$ cat src/rtl/df_edge_sched_if.sv
// Handshake/status bundle for the deblocking-filter edge scheduler.
// The master drives MB start parameters and stall; the slave (scheduler) drives status.
interface df_edge_sched_if;
   logic       start;
   logic       disable_DF;
   logic [3:0] mb_num_h;
   logic [3:0] mb_num_v;
   logic       stall;
   logic       busy;
   logic       edge_valid;
   logic [5:0] DF_edge_counter;
   logic [1:0] one_edge_counter;
   logic       mbAddrA_rd;
   logic       mbAddrB_rd;
   logic       end_of_MB_DF;

   modport master (
      output start, disable_DF, mb_num_h, mb_num_v, stall,
      input  busy, edge_valid, DF_edge_counter, one_edge_counter,
             mbAddrA_rd, mbAddrB_rd, end_of_MB_DF
   );

   modport slave (
      input  start, disable_DF, mb_num_h, mb_num_v, stall,
      output busy, edge_valid, DF_edge_counter, one_edge_counter,
             mbAddrA_rd, mbAddrB_rd, end_of_MB_DF
   );
endinterface

$ cat src/rtl/df_edge_sched.sv
// Deblocking-filter edge scheduler: walks the 48 luma/chroma edges of one MB,
// four pixel lines per edge, skipping picture-boundary edges in a single cycle.
module df_edge_sched (
   input  logic            clk,
   input  logic            reset,
   df_edge_sched_if.slave  bus
);

   typedef enum logic [1:0] {IDLE, RUN, DONE} state_e;

   state_e     state_q, state_d;
   logic [5:0] edge_q, edge_d;
   logic [1:0] line_q, line_d;
   logic       valid_q, valid_d;
   logic       rda_q, rda_d;
   logic       rdb_q, rdb_d;
   logic       busy_q, busy_d;
   logic       eom_q, eom_d;
   logic       hz_q, hz_d;
   logic       vz_q, vz_d;

   logic       load;
   logic [5:0] nxt_edge;
   logic       nxt_left, nxt_top, nxt_skip;

   function automatic logic is_left(input logic [5:0] e);
      if (e < 6'd16) return (e[1:0] == 2'b00);
      if (e >= 6'd32 && e < 6'd40) return !e[1];
      return 1'b0;
   endfunction

   function automatic logic is_top(input logic [5:0] e);
      if (e >= 6'd16 && e < 6'd20) return 1'b1;
      if (e >= 6'd40) return !e[1];
      return 1'b0;
   endfunction

   always_comb begin
      state_d  = state_q;
      edge_d   = edge_q;
      line_d   = line_q;
      valid_d  = valid_q;
      rda_d    = rda_q;
      rdb_d    = rdb_q;
      busy_d   = busy_q;
      eom_d    = 1'b0;
      hz_d     = hz_q;
      vz_d     = vz_q;
      load     = 1'b0;
      nxt_edge = '0;
      nxt_left = 1'b0;
      nxt_top  = 1'b0;
      nxt_skip = 1'b0;

      case (state_q)
         IDLE: begin
            if (bus.start) begin
               hz_d = (bus.mb_num_h == 4'd0);
               vz_d = (bus.mb_num_v == 4'd0);
               if (bus.disable_DF) begin
                  state_d = DONE;
                  eom_d   = 1'b1;
               end else begin
                  state_d = RUN;
                  busy_d  = 1'b1;
                  load    = 1'b1;
               end
            end
         end
         RUN: begin
            // A skipped edge (valid low) lasts one cycle; a filtered edge lasts four lines.
            if (!bus.stall) begin
               if (!valid_q || line_q == 2'd3) begin
                  if (edge_q == 6'd47) begin
                     state_d = DONE;
                     busy_d  = 1'b0;
                     valid_d = 1'b0;
                     rda_d   = 1'b0;
                     rdb_d   = 1'b0;
                     edge_d  = '0;
                     line_d  = '0;
                     eom_d   = 1'b1;
                  end else begin
                     nxt_edge = edge_q + 6'd1;
                     load     = 1'b1;
                  end
               end else begin
                  line_d = line_q + 2'd1;
               end
            end
         end
         DONE:    state_d = IDLE;
         default: state_d = IDLE;
      endcase

      if (load) begin
         nxt_left = is_left(nxt_edge);
         nxt_top  = is_top(nxt_edge);
         nxt_skip = (nxt_left && hz_d) || (nxt_top && vz_d);
         edge_d   = nxt_edge;
         line_d   = '0;
         valid_d  = !nxt_skip;
         rda_d    = !nxt_skip && nxt_left;
         rdb_d    = !nxt_skip && nxt_top;
      end
   end

   always_ff @(posedge clk) begin
      if (reset) begin
         state_q <= IDLE;
         edge_q  <= '0;
         line_q  <= '0;
         valid_q <= 1'b0;
         rda_q   <= 1'b0;
         rdb_q   <= 1'b0;
         busy_q  <= 1'b0;
         eom_q   <= 1'b0;
         hz_q    <= 1'b0;
         vz_q    <= 1'b0;
      end else begin
         state_q <= state_d;
         edge_q  <= edge_d;
         line_q  <= line_d;
         valid_q <= valid_d;
         rda_q   <= rda_d;
         rdb_q   <= rdb_d;
         busy_q  <= busy_d;
         eom_q   <= eom_d;
         hz_q    <= hz_d;
         vz_q    <= vz_d;
      end
   end

   assign bus.busy             = busy_q;
   assign bus.edge_valid       = valid_q;
   assign bus.DF_edge_counter  = edge_q;
   assign bus.one_edge_counter = line_q;
   assign bus.mbAddrA_rd       = rda_q;
   assign bus.mbAddrB_rd       = rdb_q;
   assign bus.end_of_MB_DF     = eom_q;

endmodule

$ cat src/flat_wrapper.sv
// flat-port wrapper written by rule: the top's interface ports become plain ports
module df_edge_sched_flat 
  (clk, reset, bus_start, bus_disable_DF, bus_mb_num_h, bus_mb_num_v, bus_stall, bus_busy, bus_edge_valid, bus_DF_edge_counter, bus_one_edge_counter, bus_mbAddrA_rd, bus_mbAddrB_rd, bus_end_of_MB_DF);
  df_edge_sched_if bus_i ();
  input  logic clk;
  input  logic reset;
  input wire logic [$bits(bus_i.start)-1:0] bus_start;
  input wire logic [$bits(bus_i.disable_DF)-1:0] bus_disable_DF;
  input wire logic [$bits(bus_i.mb_num_h)-1:0] bus_mb_num_h;
  input wire logic [$bits(bus_i.mb_num_v)-1:0] bus_mb_num_v;
  input wire logic [$bits(bus_i.stall)-1:0] bus_stall;
  output wire logic [$bits(bus_i.busy)-1:0] bus_busy;
  output wire logic [$bits(bus_i.edge_valid)-1:0] bus_edge_valid;
  output wire logic [$bits(bus_i.DF_edge_counter)-1:0] bus_DF_edge_counter;
  output wire logic [$bits(bus_i.one_edge_counter)-1:0] bus_one_edge_counter;
  output wire logic [$bits(bus_i.mbAddrA_rd)-1:0] bus_mbAddrA_rd;
  output wire logic [$bits(bus_i.mbAddrB_rd)-1:0] bus_mbAddrB_rd;
  output wire logic [$bits(bus_i.end_of_MB_DF)-1:0] bus_end_of_MB_DF;
  assign bus_i.start = bus_start;
  assign bus_i.disable_DF = bus_disable_DF;
  assign bus_i.mb_num_h = bus_mb_num_h;
  assign bus_i.mb_num_v = bus_mb_num_v;
  assign bus_i.stall = bus_stall;
  assign bus_busy = bus_i.busy;
  assign bus_edge_valid = bus_i.edge_valid;
  assign bus_DF_edge_counter = bus_i.DF_edge_counter;
  assign bus_one_edge_counter = bus_i.one_edge_counter;
  assign bus_mbAddrA_rd = bus_i.mbAddrA_rd;
  assign bus_mbAddrB_rd = bus_i.mbAddrB_rd;
  assign bus_end_of_MB_DF = bus_i.end_of_MB_DF;
  df_edge_sched u_core (.clk(clk), .reset(reset), .bus(bus_i));
endmodule
$ cat config.mk
export PLATFORM = ihp-sg13g2
export DESIGN_NAME = df_edge_sched_flat
export DESIGN_NICKNAME = d
export VERILOG_FILES = /design/src/rtl/df_edge_sched_if.sv /design/src/rtl/df_edge_sched.sv /design/src/flat_wrapper.sv
export SDC_FILE = /design/constraint.sdc
export NUM_CORES = 1
export LEC_CHECK = 0
export BUFFER_PORTS_ARGS = -buffer_cell sg13g2_buf_4
export CAP_MARGIN = 0
export CORE_AREA = 24 24 87 90
export DETAILED_ROUTE_END_ITERATION = 16
export DIE_AREA = 0 0 111 114
export PLACE_DENSITY = 0.73
export SETUP_SLACK_MARGIN = 0.1
export SYNTH_ARGS = -nofsm -noshare
export SYNTH_HDL_FRONTEND = slang
export SYNTH_SLANG_ARGS = --single-unit
$ cat constraint.sdc
create_clock -name clk -period 3.33 [get_ports clk]
set_input_delay 0.999 -clock clk [delete_from_list [all_inputs] [get_ports clk]]
set_output_delay 0.999 -clock clk [all_outputs]
set_load 0.01 [all_outputs]
# Word-level counts from Yosys, hierarchy flattened
# Index checks and enable logic that the tools add are counted.
# word_totals
output_inout_bits	13
ff_bits	17
wordCells	116
# op_classes
n_addsub	2
mux	63
order_cmp	6
eq_ne	10
n_reduce_logical	24
n_bitwise	1
# ops
operator	n
6-bit 2-to-1 mux	9
1-bit 2-to-1 mux	43
2-bit 2-to-1 mux	7
6-bit greater-or-equal comparator (second input constant)	2
6-bit by 5-bit < comparator with 1-bit output (second input constant)	2
4-bit logical NOT	2
2-bit != test (second input constant)	4
4-bit AND reduction	2
2-bit nonzero test	4
6-bit by 1-bit adder with 6-bit output (second input constant)	1
6-bit equality test (second input constant)	1
6-bit by 5-bit greater-or-equal comparator with 1-bit output (second input constant)	1
1-bit logical AND	6
6-bit < comparator (second input constant)	1
2-bit by 1-bit != test with 1-bit output (second input constant)	3
1-bit case mux with 2 select lines	3
6-bit AND reduction	1
2-bit logical NOT	2
2-bit case mux with 2 select lines	1
1-bit logical NOT	3
3-bit AND reduction	1
2-bit by 1-bit adder with 2-bit output (second input constant)	1
2-bit by 1-bit equality test with 1-bit output (second input constant)	1
2-bit equality test (second input constant)	1
other kinds (3)	4

# Logic depth before layout (Yosys ltp)
# Gate-level depths: netlist (run 1).
# logic_depth
depth_word	19
depth_mapped	7

# Worst setup path after synthesis (run 1)
# Ideal clock, no wire load.
# synth_path
kind	input -> register
startpoint	input bus_disable_DF
endpoint	register u_core.edge_q[5] (netlist: u_core.bus.DF_edge_counter[5])
arrival_ns	1.620
cell_stages	6
setup_ns	0.124
slack_ns	1.586
required_ns	3.206
path_cell_list	nand2b_1 -> nor3_1 -> a21oi_2 -> a21o_1 -> a22oi_1 -> nor2_1
# synth_between
elab_chain_len	5
word_cells_on_any_way	9
classes_between	eq/ne: 1; mux: 4; reduce/logical: 4
# synth_lines
element	line_no	rtl
from (decl)	flat_wrapper.sv:8	input wire logic [$bits(bus_i.disable_DF)-1:0] bus_disable_DF;
1-bit 2-to-1 mux *	df_edge_sched.sv:60	if (bus.disable_DF) begin
1-bit 2-to-1 mux *	df_edge_sched.sv:57	if (bus.start) begin
1-bit case mux with 2 select lines *	df_edge_sched.sv:55	case (state_q)
2-bit by 1-bit != test with 1-bit output (no source line) / 2-bit nonzero test (equally long branches)	n/a	
4-bit AND reduction (no source line)	n/a	
to (signal assigned)	df_edge_sched.sv:122	edge_q <= edge_d;
to (decl)	df_edge_sched.sv:12	logic [5:0] edge_q, edge_d;
# Mark *: on every way between the ends. The rest lies on a longest branch, timed or not.
# A chain may end at the register's enable or synchronous reset.

# Final worst setup path (run 1)
# layout_path
startpoint	input bus_disable_DF
endpoint	register u_core.edge_q[2] (netlist: u_core.bus.DF_edge_counter[2])
# Same word-level chain as after synthesis.

==> results of run 1 <==
[cell type report]
type	count	area (sq um)
clock buffers	5	45.4
fillers	224	1450
clock inverters	3	16.3
inverters	7	39.9
multi-input cells	89	898
tie cells	17	123
repair buffers	30	399
flip-flops and latches	17	833
[report_power, final]
| part | switching (W) | total (W) | internal, W |
|---|---|---|---|
| clock | 0.0000470 | 0.0000796 | 0.0000325 |
| sequential | 0.00000434 | 0.000288 | 0.000284 |
| combinational | 0.0000210 | 0.0000415 | 0.0000205 |
| total | 0.0000724 | 0.000409 | 0.000337 |
[worst max-delay path, stage by stage]
cell	delay (ns)
buf_4	0.06
nand2b_1	0.09
nor3_1	0.22
a21oi_2	0.15
a21o_1	0.15
a22oi_1	0.10
nor2_1	0.05
[state kept, by name, summed over array words and instances, names as in the netlist]
signal                       count
u_core.bus.DF_edge_counter       6
u_core.bus.busy                  1
u_core.bus.edge_valid            1
u_core.bus.end_of_MB_DF          1
u_core.bus.mbAddrA_rd            1
u_core.bus.mbAddrB_rd            1
u_core.bus.one_edge_counter      2
u_core.hz_q                      1
u_core.state_q                   2
u_core.vz_q                      1
[metal layers]
metal / routed length [um] / part of all wire (%) / vias up
Metal5: 0 / 0 / -
Metal3: 1470 / 40 / 15
Metal4: 75 / 2.0 / 0
Metal2: 2140 / 58 / 415
Metal1: - / - / 513
[synthesized netlist by cell type, drive strengths merged (3+ instances only)]
| cell | count |
|---|---|
| dfrbpq | 17 |
| a21oi | 15 |
| nor2 | 14 |
| nand2 | 9 |
| nor3 | 8 |
| inv | 7 |
| a21o | 6 |
| buf | 6 |
| nor4 | 6 |
| nand3b | 5 |
| a22oi | 4 |
| nand3 | 4 |
| o21ai | 4 |
| nand2b | 3 |
[metrics by stage]
stage	instances	setup WS [ns]	hold slack, ns	power (W)	cell area (sq um)
2_1_floorplan	136	1.59	0.298	0.000315	2010
5_1_grt	168	1.51	0.347	0.000426	2360
6_report	168	1.59	0.310	0.000409	2360
3_3_place_gp	160	1.42	0.292	0.000333	2290
4_1_cts	168	1.61	0.315	0.000412	2360
3_5_place_dp	160	1.40	0.299	0.000334	2290
[logic make-up (layout without fill, tap and decap cells)]
kind of cell           after synthesis  after routing  share of synthesized area [%]
muxes                                2              2                           1.92
and+or+nand+nor                     57             57                           28.7
buffers and inverters               13             45                           8.24
AOI/OAI and AO/OA                   30             30                           16.8
other                                1             17                          0.383
DFF                                 17             17                           44.0
[path summary, 6_finish.rpt]
check	cells after the start	from	slack [ns]	endpoint
min	2	u_core.bus.mbAddrA_rd	0.31	u_core.bus.mbAddrA_rd
max	7	bus_disable_DF	1.59	u_core.bus.DF_edge_counter[2]
min reg2reg	2	u_core.bus.mbAddrA_rd	0.31	u_core.bus.mbAddrA_rd
max reg2reg	6	u_core.bus.DF_edge_counter[0]	2.07	u_core.bus.one_edge_counter[0]
==> run metrics, run 1 <==
status=finished clean; Hold Buf Count CTS=0; Ports=26; GP Congestion=0.493; max-fanout violation count=0; hold crit path type=reg -> reg; first-pass GRT wire length=around 5900 um; RSZ-0062 raised after global routing=false; slew of the pin with the lowest slew margin=0.258 ns; Crit Path Class=in -> reg; setup bufs post-CTS=0; per-cell routed wire length=21.9 um; Die H=about 110 um; Worst Path Arrival=1.82 ns; CP required=3.41 ns; synthesized netlist cell count=120; nets=180; final period utilization=52.3%; maximum vdd drop=just under 0.8 mV; P&R area growth vs syn=24.3%; Avg Cell Area, Syn=15.8 sq um; overall global routing resource usage=around 4.3%; sequential fraction of the synthesis area=44.0%; Detail Route Antenna Nets=0; CP Capture Type=register; Rows=16; max cap viols=0; max-slew violations=0; most frequent cells in the layout=25 x buf_4, 17 x dfrbpq_1, 17 x tiehi; share of cells above drive strength 1=~23%; Core Footprint=0.00380 sq mm; Pre-antenna DRT Iters=4; Worst slew margin=89.7%; Final setup violation count=0; largest net degree at the start of global routing=9; grt peak-use layer=Metal2; synthesized area=~0.0019 sq mm; final WL=3690 um; startpoint types=input pin; dpl hpwl=between 3000 and 4000 um; clock sinks=17; Clk Latency, worst-skew pair=0.19 ns; Static Leak=97.8 nW; number of CTS-inserted buffers=5; top post-synthesis cells by area=dfrbpq_1 44%, a21oi_1 6.2%, nor2_1 5.4%, a21o_1 4.0%, nor3_1 3.8%; grt total ovfl=0; Metal2 global-route usage=11.8%; tap cells=0; die area=about 0.013 sq mm; pwr/cell area=174 mW/mm^2; post-layout min period=1.74 ns; setup TNS=0 ns; Synth Register Bits=17; commonest non-fill, non-tap cell in the layout=buf_4; vias per cell=~5.6; Metal4 global-route usage=0%; final core utilization=roughly three fifths; CTS Buffer Depth=2; # diodes=0; CTS tree=built; initial antenna violation count=0; initial core utilization=49.8%; GR Metal3 Demand/Resource=6.31%; synth unique cells=29; Achievable Freq=roughly 0.57 GHz; post-cts sizing count=0; YS warnings=1; top_reg_cell synth=dfrbpq_1; Setup Skew=0.00470 ns; port buffer count=25; top cell type's share of synthesized area=between 40 and 50%; Root Driver=buf_2; # DRC=0; vias in the first global route=~1000; Yosys top cell by area=dfrbpq_1; initial DRC count=89; DR vias=943; CTS clock-pin slew for the worst setup and hold paths=around 0.060 ns; crit path max fanout=8; final hold violations=0; H-tree depth=2; Die Width=approximately 110 um
Note: power is estimated with default switching activity, not from simulation.
==> run 2: changes to the inputs <==
==> constraint.sdc (replaced) <==
create_clock -name clk -period 1.7 [get_ports clk]
set_input_delay 0.51 -clock clk [delete_from_list [all_inputs] [get_ports clk]]
set_output_delay 0.51 -clock clk [all_outputs]
set_load 0.01 [all_outputs]
==> run 2 against run 1 <==
Against the previous run:
- flip-flop and latch count is the same
- non-clock buffer count did not move
- first-iteration DRC count is 7.9% lower
- largest cell class unchanged
- setup slack got worse by 1.2 ns
- sequential share of layout area stayed put
- die area did not move
- critical path type unchanged
- core utilization stayed put
==> run metrics, run 2 (same netlist as run 1, synthesis figures left out) <==
status=finished clean; flop-to-flop setup slack=0.46 ns; Root Driver=buf_2; CTS Buffer Depth=2; Achievable Freq=0.783 GHz; GP Congestion=0.492; overall global routing resource usage=4.28%; H-tree depth=2; filler cell count=between 200 and 250; Ports=26; final hold violations=0; dpl hpwl=2890 um; port buffer count=25; largest net degree at the start of global routing=9; grt total ovfl=0; initial antenna violation count=0; post-cts sizing count=0; # diodes=0; RSZ-0062 raised after global routing=false; Worst Hold End=u_core.bus.mbAddrA_rd; # DRC=0; grt peak-use layer=Metal2; Metal2 global-route usage=between 10% and 20%; vias in the first global route=973; first-pass GRT wire length=5880 um; CP required=1.77 ns; slew of the pin with the lowest slew margin=approximately 0.26 ns; setup bufs post-CTS=0; most frequent cells in the layout=25 x buf_4, 17 x dfrbpq_1, 17 x tiehi; Setup Skew=0.00678 ns; Rows=16; tap cells=0; P&R area growth vs syn=24.3%; HP Start=u_core.bus.mbAddrA_rd; clock sinks=17; per-cell routed wire length=21.7 um; share of cells above drive strength 1=22.6%; pwr/cell area=341 mW/mm^2; startpoint types=input pin; setup TNS=0 ns; post-layout min period=1.28 ns; max cap viols=0; CTS clock-pin slew for the worst setup and hold paths=0.05 ns; initial DRC count=82; Worst Path Arrival=1.35 ns; R2R cell count=6; Die Width=111 um; Metal4 global-route usage=0%; Pwr Total=between 0.0008 and 0.0009 W; number of CTS-inserted buffers=5; hold crit path type=reg -> reg; Pre-antenna DRT Iters=4; final period utilization=75.1%; Core Footprint=0.00380 sq mm; crit path max fanout=8; maximum vdd drop=5.13 mV; max-fanout violation count=0; max-slew violations=0; max reg flops=6; DR vias=953; Final setup violation count=0; Clk Latency, worst-skew pair=0.19 ns; initial core utilization=about half; Hold Buf Count CTS=0; hold depth=2; GR Metal3 Demand/Resource=6.05%; CTS tree=built; Detail Route Antenna Nets=0; Die H=114 um; Static Leak=just over 100 nW; Crit Path Class=in -> reg; RR Endpoint=u_core.bus.one_edge_counter[0]; FF-to-FF Start=u_core.bus.DF_edge_counter[0]; nets=180; CP Capture Type=register; final WL=approximately 3600 um; Worst slew margin=89.5%; die area=0.0127 sq mm; vias per cell=5.67; commonest non-fill, non-tap cell in the layout=buf_4
==> run 2: worst max-delay path by stage <==
| stage | from | to | slack, ns |
|---|---|---|---|
| 6_report | bus_disable_DF | u_core.bus.DF_edge_counter[2] | 0.42 |
| 3_5_place_dp | bus_disable_DF | u_core.bus.DF_edge_counter[2] | 0.24 |
| 5_1_grt | u_core.bus.DF_edge_counter[0] | u_core.bus.one_edge_counter[0] | 0.35 |
| 4_1_cts | bus_disable_DF | u_core.bus.DF_edge_counter[2] | 0.43 |
| 2_1_floorplan | bus_disable_DF | u_core.bus.DF_edge_counter[5] | 0.45 |
| 3_3_place_gp | bus_disable_DF | u_core.bus.DF_edge_counter[5] | 0.28 |
==> run 2: metrics by stage <==
stage               setup slack, ns  util, %  cell area (sq um)  hold WS (ns)  instances
CTS                           0.433     61.9               2360         0.320        168
global placement              0.275     60.3               2290         0.291        160
finish                        0.423     61.9               2360         0.315        168
detailed placement            0.243     60.3               2290         0.305        160
floorplan                     0.445        -               2010         0.298        136
global route                  0.348     61.9               2360         0.349        168
==> run 2: per-layer routing <==
metal | vias to the layer above | wire [um]
Metal5 | - | 0
Metal4 | 0 | 82
Metal3 | 24 | 1450
Metal2 | 416 | 2110
Metal1 | 513 | -
==> run 2: final cells by class <==
class	count	area [sq um]	area share, %
clock inverter	3	16.3	0.693
clock buffer	5	45.4	1.93
sequential	17	833	35.4
inverter	7	39.9	1.69
timing repair buffer	30	399	16.9
multi-input combinational	89	898	38.1
tie	17	123	5.24
==> run 2: worst max-delay path: stages <==
cell      delay [ns]
buf_4           0.06
nand2b_1        0.10
nor3_1          0.23
a21oi_2         0.16
a21o_1          0.15
a22oi_1         0.09
nor2_1          0.05
==> run 2: power by group <==
group	internal [W]	total, W	switching (W)
clock	0.0000637	0.000157	0.0000933
sequential	0.000556	0.000565	0.00000874
combinational	0.0000402	0.0000818	0.0000415
